File: src/rtl/per_timer_if.sv
// Bus-side types and the device-slot interface used by per_timer.
// A master drives select/address/data/direction and the timer answers with
// registered read data and a level interrupt.

package per_bus_pkg;
  typedef enum logic [1:0] {
    SelectAsNone   = 2'd0,
    SelectAsMaster = 2'd1,
    SelectAsDevice = 2'd2
  } select_mode_e;

  localparam logic RWInoutR = 1'b0;
  localparam logic RWInoutW = 1'b1;
endpackage

interface per_timer_if;
  import per_bus_pkg::*;

  select_mode_e select_as_in;
  logic [31:0]  addr_in;
  logic [31:0]  data_in;
  logic         rw_in;
  logic [31:0]  data_out;
  logic         irq_out;

  modport master (
    output select_as_in, addr_in, data_in, rw_in,
    input  data_out, irq_out
  );

  modport slave (
    input  select_as_in, addr_in, data_in, rw_in,
    output data_out, irq_out
  );
endinterface

File: src/rtl/per_timer.sv
// Memory-mapped timer: prescaled 32-bit up-counter with compare match,
// optional auto-reload, sticky MATCH flag and a registered level interrupt.
// Register window is 32 bytes at BASE_ADDR; offsets are word indices 0..7.

module per_timer
  import per_bus_pkg::*;
#(
  parameter logic [31:0] BASE_ADDR = 32'h1000_0000
) (
  input  logic   clk,
  input  logic   rst,
  per_timer_if.slave bus
);

  localparam logic [2:0] OFF_CTRL     = 3'd0;
  localparam logic [2:0] OFF_PRESCALE = 3'd1;
  localparam logic [2:0] OFF_COUNT    = 3'd2;
  localparam logic [2:0] OFF_COMPARE  = 3'd3;
  localparam logic [2:0] OFF_STATUS   = 3'd4;

  // Architectural state
  logic [2:0]  ctrl_q;       // {IRQEN, AUTORELOAD, EN}
  logic [15:0] prescale_q;
  logic [31:0] count_q;
  logic [31:0] compare_q;
  logic        match_q;
  logic [15:0] pcnt_q;
  logic [31:0] data_q;
  logic        irq_q;

  // Next-state values
  logic [2:0]  ctrl_d;
  logic [15:0] prescale_d;
  logic [31:0] count_d;
  logic [31:0] compare_d;
  logic        match_d;
  logic [15:0] pcnt_d;
  logic [31:0] data_d;
  logic        irq_d;

  logic        hit;
  logic        wr;
  logic        rd;
  logic [2:0]  off;
  logic        tick;
  logic        match_set;
  logic [31:0] read_val;

  // Byte-lane bits of the address are not decoded.
  logic unused_addr;
  assign unused_addr = ^bus.addr_in[1:0];

  assign hit  = (bus.select_as_in == SelectAsDevice) &&
                (bus.addr_in[31:5] == BASE_ADDR[31:5]);
  assign off  = bus.addr_in[4:2];
  assign wr   = hit && (bus.rw_in == RWInoutW);
  assign rd   = hit && (bus.rw_in == RWInoutR);
  assign tick = ctrl_q[0] && (pcnt_q == prescale_q);

  // A bus write to COUNT pre-empts the tick, including its match check.
  assign match_set = tick && !(wr && off == OFF_COUNT) && (count_q == compare_q);

  // Read mux over the current (pre-update) register values.
  always_comb begin
    read_val = 32'h0;
    case (off)
      OFF_CTRL:     read_val = {29'h0, ctrl_q};
      OFF_PRESCALE: read_val = {16'h0, prescale_q};
      OFF_COUNT:    read_val = count_q;
      OFF_COMPARE:  read_val = compare_q;
      OFF_STATUS:   read_val = {31'h0, match_q};
      default:      read_val = 32'h0;
    endcase
  end

  // Next-state computation: prescaler/tick first, then bus writes override.
  always_comb begin
    // NOTE: every output of this block gets a default first so no path leaves it unassigned, which would infer a latch.
    ctrl_d     = ctrl_q;
    prescale_d = prescale_q;
    count_d    = count_q;
    compare_d  = compare_q;
    match_d    = match_q;
    pcnt_d     = pcnt_q;

    if (ctrl_q[0]) pcnt_d = tick ? 16'h0 : pcnt_q + 16'd1;

    if (tick) begin
      if (count_q == compare_q && ctrl_q[1]) count_d = 32'h0;
      else                                   count_d = count_q + 32'd1;
    end

    if (wr) begin
      case (off)
        OFF_CTRL: begin
          ctrl_d = bus.data_in[2:0];
          pcnt_d = 16'h0;
        end
        OFF_PRESCALE: begin
          prescale_d = bus.data_in[15:0];
          pcnt_d     = 16'h0;
        end
        OFF_COUNT:   count_d   = bus.data_in;
        OFF_COMPARE: compare_d = bus.data_in;
        OFF_STATUS:  if (bus.data_in[0]) match_d = 1'b0;
        default: ;
      endcase
    end

    // Set beats a simultaneous write-1-clear.
    if (match_set) match_d = 1'b1;

    data_d = rd ? read_val : 32'h0;
    irq_d  = match_d & ctrl_d[2];
  end

  // Register update with asynchronous active-high reset.
  always_ff @(posedge clk or posedge rst) begin
    // NOTE: sequential state uses non-blocking assignments so every register samples pre-edge values.
    if (rst) begin
      ctrl_q     <= 3'h0;
      prescale_q <= 16'h0;
      count_q    <= 32'h0;
      compare_q  <= 32'hFFFF_FFFF;
      match_q    <= 1'b0;
      pcnt_q     <= 16'h0;
      data_q     <= 32'h0;
      irq_q      <= 1'b0;
    end else begin
      ctrl_q     <= ctrl_d;
      prescale_q <= prescale_d;
      count_q    <= count_d;
      compare_q  <= compare_d;
      match_q    <= match_d;
      pcnt_q     <= pcnt_d;
      data_q     <= data_d;
      irq_q      <= irq_d;
    end
  end

  assign bus.data_out = data_q;
  assign bus.irq_out  = irq_q;

endmodule

File: src/flat_wrapper.sv
// flat-port wrapper written by rule: the top's interface ports become plain ports
module per_timer_flat import per_bus_pkg::*;
#(
  parameter logic [31:0] BASE_ADDR = 32'h1000_0000
)
  (clk, rst, bus_select_as_in, bus_addr_in, bus_data_in, bus_rw_in, bus_data_out, bus_irq_out);
  per_timer_if bus_i ();
  input  logic clk;
  input  logic rst;
  input wire logic [$bits(bus_i.select_as_in)-1:0] bus_select_as_in;
  input wire logic [$bits(bus_i.addr_in)-1:0] bus_addr_in;
  input wire logic [$bits(bus_i.data_in)-1:0] bus_data_in;
  input wire logic [$bits(bus_i.rw_in)-1:0] bus_rw_in;
  output wire logic [$bits(bus_i.data_out)-1:0] bus_data_out;
  output wire logic [$bits(bus_i.irq_out)-1:0] bus_irq_out;
  assign bus_i.select_as_in = bus_select_as_in;
  assign bus_i.addr_in = bus_addr_in;
  assign bus_i.data_in = bus_data_in;
  assign bus_i.rw_in = bus_rw_in;
  assign bus_data_out = bus_i.data_out;
  assign bus_irq_out = bus_i.irq_out;
  per_timer #(.BASE_ADDR(BASE_ADDR)) u_core (.clk(clk), .rst(rst), .bus(bus_i));
endmodule
File: config.mk
export PLATFORM = ihp-sg13g2
export DESIGN_NAME = per_timer_flat
export DESIGN_NICKNAME = d
export VERILOG_FILES = /design/src/rtl/per_timer_if.sv /design/src/rtl/per_timer.sv /design/src/flat_wrapper.sv
export SDC_FILE = /design/constraint.sdc
export NUM_CORES = 1
export LEC_CHECK = 0
export BUFFER_PORTS_ARGS = -buffer_cell sg13g2_buf_4
export CAP_MARGIN = 30
export CORE_ASPECT_RATIO = 0.7
export CORE_UTILIZATION = 59
export CTS_BUF_LIST = sg13g2_buf_8
export DETAILED_ROUTE_END_ITERATION = 8
export MAX_ROUTING_LAYER = Metal4
export PLACE_DENSITY = 0.84
export SYNTH_ARGS = -nofsm -noshare
export SYNTH_HDL_FRONTEND = slang
export SYNTH_SLANG_ARGS = --single-unit
File: constraint.sdc
create_clock -name clk -period 3.8 [get_ports clk]
set_input_delay 0.38 -clock clk [delete_from_list [all_inputs] [get_ports clk]]
set_output_delay 0.38 -clock clk [all_outputs]
set_load 0.05 [all_outputs]
# After elaboration in Yosys (flattened, before gate mapping)
# Index checks and enable logic that the tools add are counted.
# totals
word_cells	51
register_bits	133
# classes
n_reduce_logical	14
n_eq_ne	8
muxes	16
add_sub_neg	2
bitwise_logic	2
# op_table
cell	n
2-to-1 mux 32 bit	5
one-hot mux 32 bit (5 select lines)	1
2-to-1 mux 16 bit	4
adder 32 x 1 -> 32 bit (second input constant)	1
== test 32 bit	1
== test 27 x 24 -> 1 bit (second input constant)	1
adder 16 x 1 -> 16 bit (second input constant)	1
== test 16 bit	1
logical AND 1 bit	8
== test 3 x 2 -> 1 bit (second input constant)	2
2-to-1 mux 3 bit	2
AND reduction 2 bit	3
2-to-1 mux 1 bit	4
== test 3 x 1 -> 1 bit (second input constant)	1
== test 3 bit (second input constant)	1
zero test 3 bit	1
== test 2 bit (second input constant)	1
OR reduction 2 bit	1
bitwise AND 1 bit	1
zero test 1 bit	1
inverter 1 bit	1

# Longest topological paths before layout
# Gate-level depths: netlist (run 1).
# depth
ltp_word	9
mapped_depth	10
mapped_depth_nobuf	6

# Worst setup path before layout (run 1)
# OpenSTA, ideal clock, no wires.
# synth_path
kind	input -> register
startpoint	in bus_addr_in[18]
endpoint	reg u_core.count_q[18]
path_buffers	4
path_slack_ps	2158
path_stages	10
setup_ps	122
t_arrival_ps	1521
path_cell_list	or4_1 > nor4_1 > and4_1 > buf_2 > and3_1 > buf_4 > or2_1 > buf_8 > buf_8 > o21ai_1
# synth_via
elab_chain_len	4
# synth_lines
element	line_no	rtl
start, declared	flat_wrapper.sv:11	input wire logic [$bits(bus_i.addr_in)-1:0] bus_addr_in;
== test 27 x 24 -> 1 bit	per_timer.sv:54	(bus.addr_in[31:5] == BASE_ADDR[31:5]);
logical AND 1 bit	per_timer.sv:53	assign hit = (bus.select_as_in == SelectAsDevice) &&
logical AND 1 bit	per_timer.sv:56	assign wr = hit && (bus.rw_in == RWInoutW);
2-to-1 mux 32 bit	per_timer.sv:93	if (wr) begin
named net u_core.count_d[18]	per_timer.sv:34	logic [31:0] count_d;
end signal, assigned	per_timer.sv:132	count_q <= count_d;
end, declared	per_timer.sv:24	logic [31:0] count_q;
# The timed path passes the listed nets, and every way through them passes these cells.
# A chain may end at the register's enable or synchronous reset.

# Worst setup path after layout (run 1)
# layout_path
startpoint	in bus_addr_in[18]
endpoint	reg u_core.prescale_q[6]
# layout_via
elab_chain_len	4
# layout_lines
element	line_no	rtl
== test 27 x 24 -> 1 bit	per_timer.sv:54	
logical AND 1 bit	per_timer.sv:53	
logical AND 1 bit	per_timer.sv:56	
AND reduction 2 bit (no source line)	-	
end signal, assigned	per_timer.sv:131	prescale_q <= prescale_d;
end, declared	per_timer.sv:23	logic [15:0] prescale_q;
# No other way between the ends.

==> results of run 1 <==
[worst min-delay path by stage]
stage                                     from                   end  slack, ns  cells after the start
after global placement    u_core.compare_q[31]  u_core.compare_q[31]       0.29                      2
after CTS                      bus_data_in[17]  u_core.compare_q[17]       0.22                      2
after global routing           bus_data_in[21]  u_core.compare_q[21]       0.21                      2
after floorplan               u_core.ctrl_q[2]      u_core.ctrl_q[2]       0.27                      2
after detailed placement  u_core.compare_q[31]  u_core.compare_q[31]       0.29                      2
final                          bus_data_in[21]  u_core.compare_q[21]       0.24                      2
[per-layer routing]
layer | wire length, µm | global-route usage, % | part of all wire (%)
Metal2 | 13000 | 28.1 | 47
Metal3 | 13100 | 19.0 | 48
Metal4 | 1290 | 0.126 | 4.7
Metal5 | 0 | - | 0
[registers in the layout, summed over array words and instances, names as in the netlist]
| name | flops |
|---|---|
| u_core.bus.data_out | 32 |
| u_core.bus.irq_out | 1 |
| u_core.compare_q | 32 |
| u_core.count_q | 32 |
| u_core.ctrl_q | 3 |
| u_core.match_q | 1 |
| u_core.pcnt_q | 16 |
| u_core.prescale_q | 16 |
[power breakdown]
group          switching [mW]  total, mW  internal (mW)
Combinational          0.0535      0.101         0.0472
Clock                   0.463       1.41          0.945
Sequential       0.0000000161       1.84           1.84
Total                   0.517       3.35           2.84
[cells by family after synthesis]
logic type | after synthesis | synth area share, %
AND/OR/NAND/NOR | 272 | 19.1
flip-flops | 133 | 52.2
AO/OA/AOI/OAI | 113 | 8.67
XOR/XNOR | 95 | 11.0
buffers and inverters | 84 | 5.60
multiplexers | 21 | 3.37
[cell usage in the layout (no fill, tap or decap), types with 25 or more instances in the layout]
master	Yosys	layout
dfrbpq_1	133	133
buf_4	4	99
nand2_1	93	93
o21ai_1	74	74
buf_1	22	64
nor2_1	59	59
xor2_1	51	51
buf_8	4	49
xnor2_1	44	44
inv_1	28	33
a22oi_1	32	32
nand4_1	30	30
nand3_1	25	25
[layout make-up]
class	instances	area (µm²)	area share [%]
Clock buffer	49	1160	7.69
Clock inverter	5	27.2	0.181
Inverter	29	160	1.06
Multi-Input combinational cell	501	5270	35.1
Sequential cell	133	6520	43.4
Timing Repair Buffer	163	1900	12.7
[through the flow]
stage | util (%) | hold WS [ns] | cell area (µm²) | cells | power [mW]
2_1_floorplan | - | 0.274 | 12500 | 718 | 1.90
3_3_place_gp | 68.2 | 0.293 | 13800 | 826 | 1.95
3_5_place_dp | 68.2 | 0.294 | 13800 | 826 | 1.96
4_1_cts | 74.0 | 0.222 | 15000 | 880 | 3.35
5_1_grt | 74.0 | 0.214 | 15000 | 880 | 3.43
6_report | 74.0 | 0.236 | 15000 | 880 | 3.35
[worst max-delay path, stage by stage]
cell     delay [ns]
buf_4          0.06
or4_1          0.21
nor4_1         0.19
nand4_1        0.24
nor3_2         0.20
nand3_1        0.38
buf_1          0.27
buf_1          0.21
mux2_1         0.17
==> reports/qor.yml, run 1 <==
rr_endpoint: "u_core.count_q[31]"
violations: "max-fanout violations"
min_period_ns: 2.12
maxCapViolations: 0
cts_buffer_depth: 3
finalClockSkew_ns: 0.00584
yosysSeqAreaShare_pct: 52.2
power_density_nw_per_um2: 223
slew_headroom_pct: 79.3
yosys-top-cells-area: "dfrbpq_1 52%, xor2_1 5.9%, nand2_1 5.4%"
synth_top_area_share_pct: 52.2
vias: 5957
cp_max_fo: 7
grt_max_degree: 17
start_util_pct: 61.5
crit_required_ns: 3.98
rows: 31
die_area_um2: 32700
wl_um: 27400
hpwl_um: 21200
netlist_top_cells_count: "133 x dfrbpq_1, 93 x nand2_1, 74 x o21ai_1"
cts_post_setup_buffers_inserted: 0
p_leak_nw: 455
syn-cell-area_um2: 12500
die_w_um: 209
ys_types: 31
ys_ff_latch: 133
setup_tns_ns: 0
wl_per_cell_um: 31.2
cp-start-kind: "input port"
r2r-start: "u_core.pcnt_q[3]"
syn_nets: 787
crit_type: "in2reg"
chipHeight_um: 157
grt_pass1_wl_um: 43300
hold_buffers: 0
avgSynthCellArea_um2: 17.4
overflow: 0
synth_top_area_cell: "dfrbpq_1"
drive_gt1_share_pct: 17.4
firstDrtPassIters: 4
ir_worst_vdd_uv: 4660
drc: 0
core_um2: 20300
nWellTaps: 0
drv_slew: 0
ant_nets: 0
setup-violations-final: 0
r2r_setup_slack_ns: 1.78
critPathCaptureType: "flip-flop"
rsz0062_at_grt: "false"
clk_pin_slew_ns: 0.03
portBuffers: 99
cts_tree: "done"
grt_pass1_vias: 6042
n_fill_cell: 835
worst_pin_slew_ns: 0.519
yosys_warnings: 1
status: "finished, violations left"
hold_path_class: "in2reg"
gp_congestion: 0.782
htree_levels: 5
fin_ws_ns: 1.68
place_ws_ns: 1.46
synthFlopType: "dfrbpq_1"
syn_inst: 718
cp-startpoint: "bus_addr_in[18]"
grtUsageTotal_pct: 16.1
yosysMostFrequentCell: "dfrbpq_1"
worstSetupEndpoint: "u_core.prescale_q[6]"
rr_worst_depth: 8
cts_root_buf: "buf_8"
drv_fanout: 1
cts_resized: 0
hold_viol: 0
antenna_found_initial: 0
viasPerCell: 6.77
n_antenna_cell: 0
clock_latency_ns: 0.30
layout.nets: 946
clock-sinks: 133
fin_crit_sh_pct: 55.8
drtIter0Drc: 441
io_pins: 102
fmax_ghz: 0.472
syn_to_final_growth_pct: 20.4
worst_ep_arrival_time_ns: 2.30
numCtsBuffers: 49
(Power assumes the default switching activity.)
==> run 2, diff against run 1 <==
ABC_AREA = 1   (was default)
CORE_UTILIZATION = 53   (was 59)
PLACE_DENSITY = 0.8   (was 0.84)
clock period = 1.89 ns   (was 3.8 ns; I/O delays follow)
==> reports/qor.yml, run 2 <==
slew_headroom_pct: 86.4  # +7.1 points
status: "finished, violations left"
avgSynthCellArea_um2: 15.0  # -14%
die_area_um2: 35000  # +6.8%
ys_types: 26  # -16%
sw_frac_of_total_pct: 15.5  # +0.049 points
multiInputGateArea_um2: 4900  # -6.9%
yosysMostFrequentCell: "nand2_1"
setup_tns_ns: -9.08  # -9.08 ns
rsz0062_at_grt: "true"
htree_levels: 5  # unchanged
rows: 33  # +6.5%
clk_pin_slew_ns: 0.03  # about the same
ir_worst_vdd_uv: 23000  # +390%
hold_viol: 0  # unchanged
drive_gt1_share_pct: 24.6  # +7.2 points
synthFlopType: "dfrbpq_1"
antenna_found_initial: 0  # unchanged
dpl-instance-area_um2: 14600  # +5.7%
p_sw_mw: 1.06  # +110%
cp_cell_sequence: "xnor2_1 -> nand2_2 -> nor2_2 -> nand2_2 -> nor2_2 -> nand4_1 -> nor3_2 -> nand4_1 -> nor3_2 -> nand4_1 -> nor3_2 -> nand4_1 -> nor3_2 -> nand4_1 -> buf_4 -> nor3_2 -> buf_8 -> nand2_2 -> nand2_1 -> nand3_1 -> nand2_1"
hpwl_um: 21500  # +1.5%
n_antenna_cell: 0  # unchanged
layout.nets: 1179  # +25%
design_area_um2: 16400  # +9.0%
syn_inst: 811  # +13%
syn_to_final_growth_pct: 34.6
portBuffers: 99  # unchanged
fin_hold_ws_ns: 0.0385  # -0.197 ns
overflow: 0  # unchanged
cpPeakStageDelay_ns: 0.20  # -0.18 ns
cp_max_fo: 7  # unchanged
vias: 6508  # +9.2%
syn_nets: 880  # +12%
synth_top_area_cell: "dfrbpq_1"
clock_latency_ns: 0.31  # about the same
p_leak_nw: 519  # +14%
wl_per_cell_um: 26.2  # -16%
firstDrtPassIters: 4  # unchanged
violations: "max-fanout violations, negative setup slack"
power_density_nw_per_um2: 419  # +88%
worst_ep_arrival_time_ns: 2.73  # +0.43 ns
core_um2: 22500  # +11%
worst_pin_slew_ns: 0.341  # -0.179 ns
maxCapViolations: 0  # unchanged
gp_congestion: 0.640  # -18%
cpLargestDelayFamily: "simple AND/OR/NAND/NOR gates"
total_power_mw: 6.86  # +100%
layout_commonest_cell: "buf_1"
ys_ff_latch: 133  # unchanged
drv_fanout: 1  # unchanged
crit_required_ns: 2.08  # -1.90 ns
layout_common_cells: "141 x buf_1, 128 x dfrbpq_1, 124 x nand2_1, 110 x inv_1, 109 x buf_4"
numCtsBuffers: 49  # unchanged
grt_max_degree: 17  # unchanged
fin_ws_ns: -0.650  # -2.33 ns
fmax_ghz: 0.394
io_pins: 102  # unchanged
register_area_um2: 6520  # +0.14%
cp-start-kind: "flip-flop"
fin_crit_sh_pct: 134
ant_nets: 0  # unchanged
crit_path_top_delay_cell: "dfrbpq_1"
grt_pass1_wl_um: 45400  # +5.0%
drv_slew: 0  # unchanged
nWellTaps: 0  # unchanged
yosys-top-cells-area: "dfrbpq_1 54%, nand2_1 8.9%, o21ai_1 6.7%"
synth_top_area_share_pct: 53.5  # +1.3 points
hold_path_class: "in2reg"
yosysSeqAreaShare_pct: 53.5  # +1.3 points
hold_buffers: 0  # unchanged
wl_um: 29200  # +6.5%
setup-violations-final: 23  # +23
netlist_top_cells_count: "149 x nand2_1, 133 x dfrbpq_1, 130 x inv_1"
clock_power_share_pct: 41.6  # -0.4 points
power_frac_comb_pct: 2.8  # -0.2 points
crit_type: "reg2reg"
viasPerCell: 5.85  # -14%
n_fill_cell: 966  # +16%
cts_buffer_depth: 3  # unchanged
chipHeight_um: 162  # +3.2%
yosys_warnings: 1  # unchanged
start_util_pct: 54.1  # -7.4 points
drc: 0  # unchanged
min_period_ns: 2.54
p_int_mw: 5.80  # +100%
grt_pass1_vias: 6789  # +12%
drtIter0Drc: 383  # -13%
die_w_um: 216  # +3.5%
cts_root_buf: "buf_8"
grtUsageTotal_pct: 15.5  # -0.58 points
critPathCaptureType: "flip-flop"
pwr-share-seq_pct: 55.5  # +0.5 points
finalClockSkew_ns: 0.0141  # +0.00827 ns
cts_tree: "done"
clock-sinks: 133  # unchanged
place_ws_ns: -0.582  # -2.04 ns
path_buf_inv: 2  # -1
syn-cell-area_um2: 12200  # -2.5%
==> run 2: final cells by class <==
cell class	instances	area share (%)
inverter	130	4.62
sequential	133	39.8
timing repair buffer	279	18.4
multi-input combinational	517	29.9
clock buffer	49	7.06
clock inverter	5	0.166
==> run 2: routing by layer <==
layer	wire length (µm)	track usage, %
Metal4	1130	0.321
Metal5	0	-
Metal3	13800	19.3
Metal2	14300	25.6
==> run 2: cells by family after synthesis <==
kind of cell	Yosys count	share of synthesized area (%)
and+or+nand+nor	345	23.5
buffers and inverters	161	7.72
AOI/OAI and AO/OA	127	9.86
DFF	133	53.5
xor gates and xnor gates	45	5.37
==> run 2: what timing repair did <==
action / CTS / global route
endpoints found under the setup margin: 22 / 49
pin swaps: 16 / 21
setup buffers: 47 / 23
gates resized for setup: 47 / 48
==> run 2: worst register-to-register path, stage delays in order, from the launching register on <==
cell and delay [ns]:
dfrbpq_1 0.20, xnor2_1 0.13, nand2_2 0.08, nor2_2 0.07, nand2_2 0.06, nor2_2 0.09, nand4_1 0.18, nor3_2 0.11
nand4_1 0.18, nor3_2 0.11, nand4_1 0.17, nor3_2 0.11, nand4_1 0.15, nor3_2 0.12, nand4_1 0.15, buf_4 0.12
nor3_2 0.09, buf_8 0.11, nand2_2 0.04, nand2_1 0.04, nand3_1 0.07, nand2_1 0.04
==> run 2: path summary, 6_finish.rpt <==
check                            startpoint                endpoint  slack [ns]  cells past startpoint
min reg2reg                  u_core.match_q  u_core.bus.data_out[0]        0.31                      2
max                        u_core.pcnt_q[7]      u_core.count_q[31]       -0.65                     21
min                         bus_data_in[14]    u_core.compare_q[14]        0.04                      2
max in group asynchronous               rst  u_core.bus.data_out[2]        1.15                      4
max reg2reg                u_core.pcnt_q[7]      u_core.count_q[31]       -0.65                     21
min in group asynchronous               rst      u_core.count_q[13]        0.17                      2
==> run 2: stage by stage <==
stage | util [%] | std cells
floorplan | - | 811
global placement | 65.0 | 1031
detailed placement | 65.0 | 1031
CTS | 72.5 | 1124
global route | 72.8 | 1113
finish | 72.8 | 1113
==> run 2: power by group through the flow <==
| stage | Clock [mW] | Combinational [mW] | Sequential [mW] |
|---|---|---|---|
| floorplan | 0 | 0.0631 | 3.84 |
| global placement | 0 | 0.186 | 3.84 |
| detailed placement | 0 | 0.189 | 3.84 |
| CTS | 2.84 | 0.190 | 3.81 |
| global route | 3.00 | 0.208 | 3.81 |
| finish | 2.86 | 0.193 | 3.81 |
==> run 3, diff against run 2 <==
SETUP_SLACK_MARGIN = 0.05   (was default)
==> reports/qor.yml, run 3 (same netlist as run 2, synthesis figures left out) <==
start_util_pct: 54.1  # unchanged
fin_ws_ns: -0.718  # -0.0681 ns
n_antenna_cell: 0  # unchanged
nWellTaps: 0  # unchanged
firstDrtPassIters: 5  # +1
clock_latency_ns: 0.30  # about the same
clock-sinks: 133  # unchanged
io_pins: 102  # unchanged
die_w_um: 216  # unchanged
drv_fanout: 1  # unchanged
fin_hold_ws_ns: 0.0438  # +0.00524 ns
place_ws_ns: -0.602  # -0.0198 ns
ir_worst_vdd_uv: 8540  # -63%
worst_ep_arrival_time_ns: 2.77  # +0.04 ns
slew_headroom_pct: 85.1  # -1.3 points
drtIter0Drc: 473  # +23%
r2r-start: "u_core.prescale_q[0]"
grt_pass1_vias: 6668  # -1.8%
hp-start: "bus_data_in[18]"
htree_levels: 5  # unchanged
die_area_um2: 35000  # unchanged
drc: 0  # unchanged
cp-start-kind: "flip-flop"
vias: 6829  # +4.9%
min_period_ns: 2.61  # +0.0681 ns
p_leak_nw: 505  # -2.7%
hold_buffers: 0  # unchanged
violations: "max-fanout violations, negative setup slack"
design_area_um2: 16500  # +0.79%
layout_commonest_cell: "buf_1"
cts_buffer_depth: 3  # unchanged
r2r_setup_slack_ns: -0.72  # -0.07 ns
critPathCaptureType: "flip-flop"
dpl-instance-area_um2: 14600  # about the same
crit_path_top_delay_cell: "dfrbpq_2"
status: "finished, violations left"
viasPerCell: 6.00  # +2.5%
rr_worst_depth: 23  # +9.5%
grt_max_degree: 17  # unchanged
finalClockSkew_ns: 0.00935  # -0.00476 ns
drv_slew: 0  # unchanged
setup-violations-final: 24  # +4.3%
min_path_cells: 2  # unchanged
crit_type: "reg2reg"
grt_pass1_wl_um: 45300  # -0.16%
hold_path_class: "in2reg"
wl_um: 30100  # +3.0%
wl_per_cell_um: 26.4  # +0.60%
grtUsageTotal_pct: 15.5  # +0.042 points
power_density_nw_per_um2: 414  # -1.1%
gp_congestion: 0.647  # +1.1%
chipHeight_um: 162  # unchanged
worst_pin_slew_ns: 0.374  # +0.0326 ns
cpLargestDelayFamily: "simple AND/OR/NAND/NOR gates"
layout.nets: 1205  # +2.2%
clk_pin_slew_ns: 0.02  # about the same
cpPeakStageDelay_ns: 0.18  # -0.02 ns
rr_endpoint: "u_core.count_q[30]"
core_um2: 22500  # unchanged
portBuffers: 99  # unchanged
fmax_ghz: 0.383  # -2.6%
hold_viol: 0  # unchanged
syn_to_final_growth_pct: 35.7
path_buf_inv: 4  # +2
ant_nets: 0  # unchanged
antenna_found_initial: 0  # unchanged
maxCapViolations: 0  # unchanged
cts_root_buf: "buf_8"
n_fill_cell: 981  # +1.6%
layout_common_cells: "168 x buf_1, 127 x dfrbpq_1, 125 x nand2_1, 117 x inv_1, 105 x buf_4"
cp_cell_sequence: "xnor2_1 -> nand2_2 -> nor2_2 -> nand2_2 -> nor2_2 -> nand4_1 -> nor3_2 -> nand4_1 -> buf_2 -> nor3_2 -> nand4_1 -> nor3_2 -> nand4_1 -> buf_2 -> nor3_2 -> nand4_1 -> buf_2 -> nor3_2 -> buf_8 -> nand2b_2 -> nand2_2 -> nand2_2 -> o21ai_1"
rsz0062_at_grt: "true"
whs_endpoint: "u_core.compare_q[18]"
hpwl_um: 21700  # +0.94%
cp_max_fo: 7  # unchanged
overflow: 0  # unchanged
drive_gt1_share_pct: 23.0  # -1.6 points
cts_tree: "done"
crit_required_ns: 2.05  # -0.03 ns
rows: 33  # unchanged
numCtsBuffers: 49  # unchanged
total_power_mw: 6.84  # -0.34%
fin_crit_sh_pct: 138  # +3.6 points
-- run 3: cell types whose count changed in the layout (fill, tap and decap cells not counted), sizes merged --
cell,previous run,this run
buf,328,354
-- run 3: cell type report --
class	instances	area (µm²)	share of cell area [%]
sequential	133	6530	39.5
multi-input combinational	517	4880	29.6
timing repair buffer	305	3180	19.3
clock buffer	49	1160	7.00
inverter	130	740	4.48
clock inverter	5	27.2	0.165
-- run 3: where the power goes --
part	switching (mW)	total (mW)	internal (mW)
Combinational	0.105	0.193	0.0883
Clock	0.933	2.83	1.90
Sequential	0.0000000114	3.81	3.81
-- run 3: how the worst max path moves through the flow --
stage                     slack [ns]             startpoint            endpoint  depth (start not counted)
after CTS                      -0.60      u_core.pcnt_q[11]  u_core.count_q[30]                         22
after global routing           -0.99  u_core.prescale_q[15]  u_core.count_q[30]                         23
after global placement         -0.45  u_core.prescale_q[15]  u_core.count_q[31]                         21
after floorplan                -0.55       u_core.pcnt_q[8]  u_core.count_q[31]                         20
after detailed placement       -0.60       u_core.pcnt_q[8]  u_core.count_q[31]                         21
final                          -0.72   u_core.prescale_q[0]  u_core.count_q[30]                         23
-- run 3: per-stage QoR --
stage,util [%],TNS (ns),instances
final,73.3,-10.44,1139
after global routing,73.3,-16.31,1139
after CTS,71.8,-19.70,1125
after detailed placement,64.9,-8.18,1034
after global placement,64.9,-5.50,1034
after floorplan,-,-5.63,811
-- run 3: what timing repair did --
action,4_1_cts,5_1_grt
gates resized for setup,21,63
cloned,0,0
endpoints found under the setup margin,23,49
pin swaps,6,21
setup buffers,38,44
-- run 3: layer usage --
| metal | routed length (µm) | vias to the layer above | track usage [%] |
|---|---|---|---|
| Metal4 | 1730 | 0 | 0.193 |
| Metal5 | 0 | - | - |
| Metal3 | 13500 | 339 | 18.2 |
| Metal2 | 14900 | 3122 | 27.4 |
| Metal1 | - | 3368 | - |
